==> src/rtl/div_issue_queue.sv <==
// rtl/div_issue_queue.sv - tagged request FIFO and multicycle issue engine for the 16-bit divider
// Holds registered operands for DIV_CYCLES, then returns quotient/remainder (or dbz result) over valid/ready.
module div_issue_queue #(
  parameter int DEPTH      = 4,
  parameter int TAG_W      = 4,
  parameter int DIV_CYCLES = 2
) (
  input  logic             clk,
  input  logic             reset_n,
  input  logic             req_valid,
  output logic             req_ready,
  input  logic [15:0]      req_lop,
  input  logic [15:0]      req_rop,
  input  logic [TAG_W-1:0] req_tag,
  output logic [15:0]      div_lop,
  output logic [15:0]      div_rop,
  input  logic [15:0]      div_quot,
  input  logic [15:0]      div_mod,
  output logic             resp_valid,
  input  logic             resp_ready,
  output logic [15:0]      resp_quot,
  output logic [15:0]      resp_mod,
  output logic [TAG_W-1:0] resp_tag,
  output logic             resp_dbz,
  output logic [7:0]       dbz_cnt
);
  localparam int PW = $clog2(DEPTH);
  localparam int CW = PW + 1;
  localparam int EW = 32 + TAG_W;
  localparam logic [CW-1:0] FULL_CNT = CW'(DEPTH);
  localparam logic [3:0]    CNT_INIT = 4'(DIV_CYCLES - 1);

  typedef enum logic [1:0] {IDLE, EVAL, DZ, DONE} state_e;

  logic [EW-1:0]    mem_q [DEPTH];
  logic [EW-1:0]    mem_d [DEPTH];
  logic [PW-1:0]    wr_ptr_q, wr_ptr_d, rd_ptr_q, rd_ptr_d;
  logic [CW-1:0]    count_q, count_d;
  state_e           state_q, state_d;
  logic [3:0]       cnt_q, cnt_d;
  logic [15:0]      div_lop_q, div_lop_d, div_rop_q, div_rop_d;
  logic [TAG_W-1:0] tag_q, tag_d;
  logic [15:0]      resp_quot_q, resp_quot_d, resp_mod_q, resp_mod_d;
  logic [TAG_W-1:0] resp_tag_q, resp_tag_d;
  logic             resp_dbz_q, resp_dbz_d;
  logic [7:0]       dbz_cnt_q, dbz_cnt_d;

  logic             full, empty, push, pop;
  logic [EW-1:0]    head;

  assign full      = (count_q == FULL_CNT);
  assign empty     = (count_q == '0);
  assign req_ready = !full;
  assign push      = req_valid && !full;
  assign head      = mem_q[rd_ptr_q];

  always_comb begin
    mem_d    = mem_q;
    wr_ptr_d = wr_ptr_q;
    rd_ptr_d = rd_ptr_q;
    count_d  = count_q;
    if (push) begin
      mem_d[wr_ptr_q] = {req_tag, req_lop, req_rop};
      wr_ptr_d        = wr_ptr_q + PW'(1);
    end
    if (pop) begin
      rd_ptr_d = rd_ptr_q + PW'(1);
    end
    case ({push, pop})
      2'b10:   count_d = count_q + CW'(1);
      2'b01:   count_d = count_q - CW'(1);
      default: count_d = count_q;
    endcase
  end

  always_comb begin
    state_d     = state_q;
    cnt_d       = cnt_q;
    div_lop_d   = div_lop_q;
    div_rop_d   = div_rop_q;
    tag_d       = tag_q;
    resp_quot_d = resp_quot_q;
    resp_mod_d  = resp_mod_q;
    resp_tag_d  = resp_tag_q;
    resp_dbz_d  = resp_dbz_q;
    dbz_cnt_d   = dbz_cnt_q;
    pop         = 1'b0;
    case (state_q)
      IDLE: pop = !empty;
      EVAL: begin
        if (cnt_q != 4'd0) begin
          cnt_d = cnt_q - 4'd1;
        end else begin
          resp_quot_d = div_quot;
          resp_mod_d  = div_mod;
          resp_tag_d  = tag_q;
          resp_dbz_d  = 1'b0;
          state_d     = DONE;
        end
      end
      DZ: begin
        // Mirrors the divider's native rop=0 output without waiting on it
        resp_quot_d = 16'hFFFF;
        resp_mod_d  = div_lop_q;
        resp_tag_d  = tag_q;
        resp_dbz_d  = 1'b1;
        if (dbz_cnt_q != 8'hFF) dbz_cnt_d = dbz_cnt_q + 8'd1;
        state_d = DONE;
      end
      DONE: begin
        if (resp_ready) begin
          if (!empty) pop = 1'b1;
          else        state_d = IDLE;
        end
      end
      default: state_d = IDLE;
    endcase
    if (pop) begin
      div_lop_d = head[31:16];
      div_rop_d = head[15:0];
      tag_d     = head[EW-1:32];
      cnt_d     = CNT_INIT;
      state_d   = (head[15:0] == 16'd0) ? DZ : EVAL;
    end
  end

  always_ff @(posedge clk or negedge reset_n) begin
    if (!reset_n) begin
      for (int i = 0; i < DEPTH; i++) mem_q[i] <= '0;
      wr_ptr_q    <= '0;
      rd_ptr_q    <= '0;
      count_q     <= '0;
      state_q     <= IDLE;
      cnt_q       <= '0;
      div_lop_q   <= '0;
      div_rop_q   <= '0;
      tag_q       <= '0;
      resp_quot_q <= '0;
      resp_mod_q  <= '0;
      resp_tag_q  <= '0;
      resp_dbz_q  <= 1'b0;
      dbz_cnt_q   <= '0;
    end else begin
      mem_q       <= mem_d;
      wr_ptr_q    <= wr_ptr_d;
      rd_ptr_q    <= rd_ptr_d;
      count_q     <= count_d;
      state_q     <= state_d;
      cnt_q       <= cnt_d;
      div_lop_q   <= div_lop_d;
      div_rop_q   <= div_rop_d;
      tag_q       <= tag_d;
      resp_quot_q <= resp_quot_d;
      resp_mod_q  <= resp_mod_d;
      resp_tag_q  <= resp_tag_d;
      resp_dbz_q  <= resp_dbz_d;
      dbz_cnt_q   <= dbz_cnt_d;
    end
  end

  assign div_lop    = div_lop_q;
  assign div_rop    = div_rop_q;
  assign resp_valid = (state_q == DONE);
  assign resp_quot  = resp_quot_q;
  assign resp_mod   = resp_mod_q;
  assign resp_tag   = resp_tag_q;
  assign resp_dbz   = resp_dbz_q;
  assign dbz_cnt    = dbz_cnt_q;
endmodule
==> config.mk <==
export PLATFORM = ihp-sg13g2
export DESIGN_NAME = div_issue_queue
export DESIGN_NICKNAME = d
export VERILOG_FILES = /design/src/rtl/div_issue_queue.sv
export SDC_FILE = /design/constraint.sdc
export NUM_CORES = 1
export LEC_CHECK = 0
export BUFFER_PORTS_ARGS = -buffer_cell sg13g2_buf_2
export CORE_ASPECT_RATIO = 1.5
export CORE_MARGIN = 17
export CORE_UTILIZATION = 38
export DETAILED_ROUTE_END_ITERATION = 8
export PLACE_DENSITY = 0.63
export SYNTH_ARGS = -nofsm -noshare
export SYNTH_HDL_FRONTEND = slang
export SYNTH_SLANG_ARGS = --single-unit
==> constraint.sdc <==
create_clock -name clk -period 1.3 [get_ports clk]
set_input_delay 0.13 -clock clk [delete_from_list [all_inputs] [get_ports clk]]
set_output_delay 0.13 -clock clk [all_outputs]
set_load 0.01 [all_outputs]
## Word level (Yosys, flattened, before mapping)

Cells that the tools add are included.
Widths: inputs -> output; s select.

| storage, ports and cells | value |
|---|---|
| bits of input ports | 72 |
| register bits after elaboration | 238 |
| logic and storage cells | 83 |
| output and inout port bits | 79 |

| cells by class | value |
|---|---|
| equal/unequal tests | 11 |
| reductions and logical operators | 17 |
| add/sub/neg operators | 6 |
| magnitude comparators | 3 |
| muxes and demuxes | 27 |
| bitwise gates (word level) | 2 |

Operators by type and width:

| kind | number |
|---|---|
| $bwmux 144 | 1 |
| $mux 36 | 3 |
| $bmux 36 s2 | 1 |
| $demux 36 s2 | 1 |
| $pmux 16 s2 | 2 |
| $mux 16 | 2 |
| $logic_not 16->1 | 1 |
| $mux 4 | 4 |
| $mux 2 | 5 |
| $add 8x1->8 const B | 1 |
| $ne 8x8->1 const B | 1 |
| $pmux 4 s2 | 1 |
| $reduce_bool 2->1 | 4 |
| $reduce_bool 4->1 | 2 |
| $eq 2x2->1 const B | 3 |
| $ge 3x3->1 const B | 2 |
| $ne 3x1->1 const B | 2 |
| $not 2->3 | 2 |
| $pmux 2 s3 | 1 |
| $pmux 3 s2 | 1 |
| $reduce_and 2->1 | 3 |
| $add 2x1->2 const B | 2 |
| $eq 2x1->1 const B | 2 |
| $pmux 1 s2 | 2 |
| 13 further kinds | 17 |

## Longest topological paths before layout

Gate-level depths: netlist of the first run.

| depth | value |
|---|---|
| depth after elaboration | 7 |
| gate-level depth with buffers | 9 |
| depth with buffers taken out | 5 |

## Least setup slack after synthesis of the first run

OpenSTA, ideal clock, no wires.

| path | value |
|---|---|
| kind | reg2reg |
| start | reg rd_ptr_q[0] |
| end | reg state_q[1] |
| cell stages (with the launch flop) | 7 |
| path buffers | 1 |
| data required time | 1.183 ns |
| clock period less this slack | 1.181 ns |
| library setup time | 0.117 ns |
| slack | 0.119 ns |
| arrival | 1.064 ns |
| path through | dfrbpq_1 buf_16 mux4_1 nor4_1 and3_1 and4_1 a21o_1 |

| on the way | value |
|---|---|
| longest elaborated chain between the ends | 7 |

Ends and longest elaborated chain:

| item | line | RTL |
|---|---|---|
| start, declared | 37 | `logic [PW-1:0] wr_ptr_q, wr_ptr_d, rd_ptr_q, rd_ptr_d;` |
| start signal, assigned | 146 | `rd_ptr_q <= rd_ptr_d;` |
| $not 2->3 (not written as such) | 55 | `assign head = mem_q[rd_ptr_q];` |
| $bmux 36 s2 | 55 |  |
| $mux 36 (not written as such) (2 in series) | 55 |  |
| $logic_not 16->1 | 123 | `state_d = (head[15:0] == 16'd0) ? DZ : EVAL;` |
| $mux 2 | 123 |  |
| $mux 2 | 118 | `if (pop) begin` |
| end signal, assigned | 148 | `state_q <= state_d;` |
| end, declared | 39 | `state_e state_q, state_d;` |

Every way passes these cells. The select of a mux whose other input is x is not followed.
A chain may end at the register's enable or synchronous reset.

## Final worst setup path of the first run

Ends and elaborated chain as after synthesis.

==> results of run 1 <==
## final cells by class
class	instances	area, um^2
Clock buffer	41	1660
Inverter	20	109
Clock inverter	1	7.26
Fill cell	2684	25900
Sequential cell	238	11700
Timing Repair Buffer	297	3030
Multi-Input combinational cell	398	6430
## state kept, by name, indices dropped and copies added (netlist names)
name and count:
state_q 2, resp_dbz 1, resp_tag 4, dbz_cnt 8, div_lop 16, count_q 3
resp_quot 16, cnt_q 4, resp_mod 16, div_rop 16, wr_ptr_q 2, tag_q 4
mem_q 144, rd_ptr_q 2
## worst reg2reg max path, delay by kind of cell (launching register included)
kind / cells / stage delay (ns)
AND/OR/NAND/NOR: 3 / 0.49
multiplexers: 1 / 0.25
flip-flops: 1 / 0.20
buffers and inverters: 1 / 0.09
AO/OA/AOI/OAI: 1 / 0.08
## synth_stat cells
cell      instances
buf_16            5
or2_1             2
mux2_1          179
and2_1            1
nand2_1          10
nand2b_2          1
buf_8            14
dfrbpq_1        238
xor2_1            5
a21oi_2           3
nand3_1           6
mux2_2            6
inv_1            20
nor2_1           70
buf_1             4
and3_1            1
buf_2             5
nand3b_1          2
a21oi_1          19
nor4_2            2
nor4_1            4
a21o_1            3
mux4_1           36
xnor2_1          10
nor2_2            2
or2_2             1
and4_1            1
a22oi_1           1
o21ai_1           1
nor2b_1           4
buf_4            13
nor3_1           22
nor3_2            1
nand2b_1          3
nand2_2           2
## stage by stage
stage               power, mW  TNS [ns]
CTS                      31.1         0
global route             32.4  -0.00601
global placement         24.6  -0.00158
finish                   30.9         0
detailed placement       24.7   -0.0275
floorplan                22.1         0
## report_power, final
| part | switching (mW) | internal [mW] | total (mW) |
|---|---|---|---|
| sequential | 1.39 | 14.8 | 16.2 |
| combinational | 3.25 | 5.31 | 8.55 |
| clock | 2.08 | 4.08 | 6.16 |
## repair_timing
item,in CTS,in global routing
setup buffers,1,10
hold endpoints to repair,14,1
hold buffers,14,1
pin swaps,1,7
resized for setup,8,7
endpoints found under the setup margin,2,51
## final timing paths
check / startpoint / to / slack (ns) / cells past startpoint
setup / recovery: rd_ptr_q[0]$_DFFE_PN0P_ / state_q[1]$_DFFE_PN0P_ / 0.06 / 6
hold / removal: div_quot[7] / resp_quot[7]$_DFFE_PN0P_ / 0.03 / 3
setup reg to reg: rd_ptr_q[0]$_DFFE_PN0P_ / state_q[1]$_DFFE_PN0P_ / 0.06 / 6
hold reg to reg: dbz_cnt[5]$_DFFE_PN0P_ / dbz_cnt[5]$_DFFE_PN0P_ / 0.29 / 1
max in group asynchronous: reset_n / dbz_cnt[7]$_DFFE_PN0P_ / 0.68 / 3
min in group asynchronous: reset_n / div_lop[2]$_DFFE_PN0P_ / 0.21 / 2
## logic make-up after synthesis
logic type / share of synthesized area, %
XOR/XNOR: 1.15
buffers and inverters: 4.90
flip-flops: 61.5
AND/OR/NAND/NOR: 6.06
multiplexers: 25.0
AO/OA/AOI/OAI: 1.44
## layer usage
layer	vias up	share of wire [%]	GRT usage (%)
Metal1	3308	-	-
Metal2	2773	54	17.2
Metal3	22	45	11.0
Metal4	0	0.89	0.113
Metal5	-	0	0
## layout by cell type, fill, tap and decap left out, drive strengths merged
master and instances:
nor2 72, mux2 185, dlygate4sd3 15, nor2b 4, dfrbpq 238, nand3 6
o21ai 1, and4 1, nand3b 2, nor4 6, nor3 23, nand2 12
a22oi 1, inv 21, nand2b 4, and3 1, or2 3, mux4 36
buf 323, and2 1, a21oi 22, xor2 5, a21o 3, xnor2 10
==> results.cfg, run 1 <==
[outcome]
status = completed

[sta]
period_share_pct = 95.1
relSlewSlack_pct = 88.2
fanout_violations = 0
maxClockFrequency_ghz = 0.809
hold_viol_final = 0
worstMarginPinSlew_ns = 0.296
fin_skew_ns = 0.00698
setup_viol = 0
worst_slack_ns = 0.0643
period_needed_ns = 1.24
rsz0062_at_grt = true
holdWs_ns = 0.0320
final_max_slew_viol_count = 0

[setup_path]
crit_required_ns = 1.47
crit_fanout = 5
critPathKind = reg2reg
crit_path_max_incr_delay_ns = 0.25
critPathLaunchType = register
crit_path_end_kind = register
arrival_ns = 1.41
timing.critical_path.slowest_stage_cell = mux4_1
critical_path.cell_chain = buf_8 -> mux4_1 -> nor4_2 -> and3_1 -> and4_1 -> a21o_1
crit_family = simple AND/OR/NAND/NOR gates
critPathBufInv = 1

[clocking]
cts_max_level = 3
cts_inserted_buffers = 39
insertion_delay_ns = 0.29
cts_root_buf = buf_8
clkTransAtPathRegs_ns = 0.03
cts_sinks = 238
clk_path_buf_depth = 3
cts_tree = done

[detailed_routing]
avgRoutedWirePerCell_um = 34.6
antenna_left = 0
metal2_length_mm = 18.6
vias = 6103
wl_metal3_mm = 15.6
wl_metal4_um = 306
firstDrtPassIters = 5
drtIter0Drc = 228
vias_per_cell = 6.13
drcViolationCount = 0
routed_wl_mm = 34.4

[logic_synthesis]
synth_area_leaders = dfrbpq_1, mux2_1, mux4_1, nor2_1, buf_8
ys_ff_latch = 238
synth.distinct_cells = 35
synthesis.nets = 769
yosysTopAreaCell = dfrbpq_1
ys_seq_area_share_pct = 61.5
synth_top_area_share_pct = 61.5
synth.avg_cell_area_um2 = 27.2
synth_area_um2 = 19000
yosys_warnings = 1
synthCells = 697

[finish]
antenna_cells = 0
nets = 1066
drive_above_1_share_pct = 27.8
finalInstanceArea_um2 = 22900
final_core_util_pct = 46.9
fin_cells = 995
areaGrowthSynthToFinish_pct = 20.7

[place]
io_buffers = 150
dp_hpwl_mm = 26.4
placed_area_um2 = 20800
dp_cells = 927
pre_cts_slack_ns = -0.0270
gp_congestion = 0.526

[floorplan]
core_region_area_um2 = 48800
dieArea_um2 = 66600
start_util_pct = 38.9
num_io_pins = 151
fp.dieW_um = 216
dieHeight_um = 308
tap-cell-count = 0
num_rows = 71

[global_route]
antenna_found_initial = 0
grt.overflow.total = 0
grt_pass1_vias = 6808
grt_max_degree = 9
grt_pass1_wl_mm = 51.9
grtUsageTotal_pct = 6.88

[power]
p_leak_nw = 1810
cellPowerDensity_nw_per_um2 = 1350
ir_drop_mv = 7.65

[hold_path]
hold_path_class = in2reg

[flow_run]
maxCapViolations = 0
(Power assumes the default switching activity.)
==> run 2, diff against run 1 <==
--- a/config.mk
+++ b/config.mk
@@ -8,9 +8,9 @@
 export BUFFER_PORTS_ARGS = -buffer_cell sg13g2_buf_2
 export CORE_ASPECT_RATIO = 1.5
 export CORE_MARGIN = 17
-export CORE_UTILIZATION = 38
+export CORE_UTILIZATION = 55
 export DETAILED_ROUTE_END_ITERATION = 8
-export PLACE_DENSITY = 0.63
+export PLACE_DENSITY = 0.84
 export SYNTH_ARGS = -nofsm -noshare
 export SYNTH_HDL_FRONTEND = slang
 export SYNTH_SLANG_ARGS = --single-unit
==> run 2 against run 1 <==
Clock power barely moved. First-iteration DRC count increased by 19%. Global-route usage rose by 2.1 points. Via count is 2.0% higher. Utilization is 20 points higher. Sequential cell count stayed put. Sequential share of layout area grew 0.72 points. Total power increased by 0.15%. Hold slack got worse by 0.011 ns. Maximum frequency shrank 3.6%. Critical path depth is 1 higher. Largest power group unchanged. Highest routed layer unchanged.
==> results.cfg, run 2 (synthesized netlist as in run 1, its figures left out) <==
[clocking]
cts_max_level = 3
cts_inserted_buffers = 39
insertion_delay_ns = 0.28
cts_tree = done
clk_path_buf_depth = 3
clkTransAtPathRegs_ns = 0.02
cts_sinks = 238
cts_root_buf = buf_8

[power]
cellPowerDensity_nw_per_um2 = 1370
intPower_mw = 24.2
p_leak_nw = 904
seqPwrFrac_pct = 52.3
pwr-share-comb_pct = 27.9
switchingPower_mw = 6.79
switching_share_pct = 21.9
ir_drop_mv = 28.7
clkPwrFrac_pct = 19.8

[detailed_routing]
avgRoutedWirePerCell_um = 33.8
wl_metal4_um = 503
vias = 6228
routed_wl_mm = 33.3
wl_metal3_mm = 14.1
drcViolationCount = 0
firstDrtPassIters = 4
drtIter0Drc = 271
metal2_length_mm = 18.7
highest_layer = Metal4
vias_per_cell = 6.34
antenna_left = 0

[floorplan]
core_region_area_um2 = 33700
dieHeight_um = 261
start_util_pct = 56.3
dieArea_um2 = 48500
num_rows = 59
fp.dieW_um = 186
tap-cell-count = 0
num_io_pins = 151

[sta]
maxClockFrequency_ghz = 0.780
period_needed_ns = 1.28
worstMarginPinSlew_ns = 0.252
relSlewSlack_pct = 89.9
hold_viol_final = 0
final_max_slew_viol_count = 0
rsz0062_at_grt = true
setup-tns-final_ns = 0
period_share_pct = 98.6
setup_viol = 0
fanout_violations = 0
fin_skew_ns = 0.00860

[setup_path]
worstReg2RegStart = rd_ptr_q[0]$_DFFE_PN0P_
critical_path.cell_chain = buf_16 -> buf_16 -> mux4_1 -> nor4_2 -> buf_2 -> and4_1 -> a21o_1
timing.critical_path.slowest_stage_cell = mux4_1
cpMostUsedCell = buf_16
critPathKind = reg2reg
reg2reg_setup_slack_ns = 0.02
crit_path_end_kind = register
crit_required_ns = 1.46
arrival_ns = 1.45
crit_path_max_incr_delay_ns = 0.24
r2r-end = state_q[1]$_DFFE_PN0P_
crit_fanout = 7
critPathLaunchType = register
r2r_cells = 7

[outcome]
status = completed

[finish]
final_cell_mix = dfrbpq_1, buf_2, mux2_1, buf_1, nor2_1
final_core_util_pct = 67.0
largest_reg_flops = 144
nets = 1054
fin_cells = 983
antenna_cells = 0
areaGrowthSynthToFinish_pct = 19.1
drive_above_1_share_pct = 27.6
layout_commonest_cell = dfrbpq_1
regMostFlops = mem_q

[place]
io_buffers = 150
gp_congestion = 0.508
dp_cells = 926
dp_hpwl_mm = 25.0

[global_route]
grt_pass1_wl_mm = 50.7
grtUsageTotal_pct = 8.96
antenna_found_initial = 0
grt_max_degree = 9
grt_pass1_vias = 6906
grt.overflow.total = 0

[hold_path]
hold_path_class = in2reg
hold_depth = 3
whs_endpoint = resp_quot[6]$_DFFE_PN0P_
min_from = div_quot[6]

[flow_run]
maxCapViolations = 0
-- run 2: layout make-up --
cell class              count  area [um^2]
flip-flops and latches    238        11700
fillers                  1397        11100
repair buffers            285         2720
inverters                  20          109
clock inverters             1         7.26
clock buffers              41         1660
multi-input cells         398         6420
-- run 2: routing by layer --
layer,track usage [%],up-vias
Metal1,-,3283
Metal2,23.1,2887
Metal3,13.6,58
Metal4,0,0
Metal5,0,-
-- run 2: worst max-delay path: cells and delay by family (launching register included) --
family	cells	cell delay, ns
buffers and inverters	3	0.30
AOI/OAI and AO/OA	1	0.08
muxes	1	0.24
and+or+nand+nor	2	0.34
DFF	1	0.20
-- run 2: worst max-delay path by stage --
stage,from,slack (ns),depth (start not counted),to
2_1_floorplan,rd_ptr_q[0]$_DFFE_PN0P_,0.12,6,state_q[1]$_DFFE_PN0P_
3_3_place_gp,rd_ptr_q[0]$_DFFE_PN0P_,-0.007,6,state_q[1]$_DFFE_PN0P_
3_5_place_dp,rd_ptr_q[0]$_DFFE_PN0P_,-0.04,7,state_q[1]$_DFFE_PN0P_
4_1_cts,state_q[1]$_DFFE_PN0P_,0.006,5,div_lop[5]$_DFFE_PN0P_
5_1_grt,rd_ptr_q[0]$_DFFE_PN0P_,-0.01,7,state_q[1]$_DFFE_PN0P_
6_report,rd_ptr_q[0]$_DFFE_PN0P_,0.02,7,state_q[1]$_DFFE_PN0P_
-- run 2: metrics by stage --
stage / setup slack, ns / total power [mW] / instance area [um^2] / hold slack [ns]
6_report: 0.0177 / 31.0 / 22600 / 0.0208
5_1_grt: -0.0143 / 32.2 / 22600 / 0.00389
4_1_cts: 0.00639 / 30.9 / 22400 / 0.00223
3_3_place_gp: -0.00671 / 24.3 / 20700 / 0.288
2_1_floorplan: 0.119 / 22.1 / 19000 / 0.227
3_5_place_dp: -0.0413 / 24.6 / 20700 / 0.291
-- run 2: what timing repair did --
| item | 4_1_cts | 5_1_grt |
|---|---|---|
| endpoints found under the setup margin | 17 | 53 |
| resized for setup | 7 | 9 |
| hold endpoints to repair | 0 | 1 |
| setup buffers | 1 | 13 |
| hold buffers | 0 | 1 |
| pin swaps | 2 | 4 |
-- run 2: power groups by stage --
stage,Combinational [mW],Clock [mW],Sequential [mW]
final,8.65,6.13,16.2
after CTS,8.51,6.18,16.2
after floorplan,6.12,0,16.0
after detailed placement,8.37,0,16.3
after global routing,9.29,6.43,16.5
after global placement,8.15,0,16.2
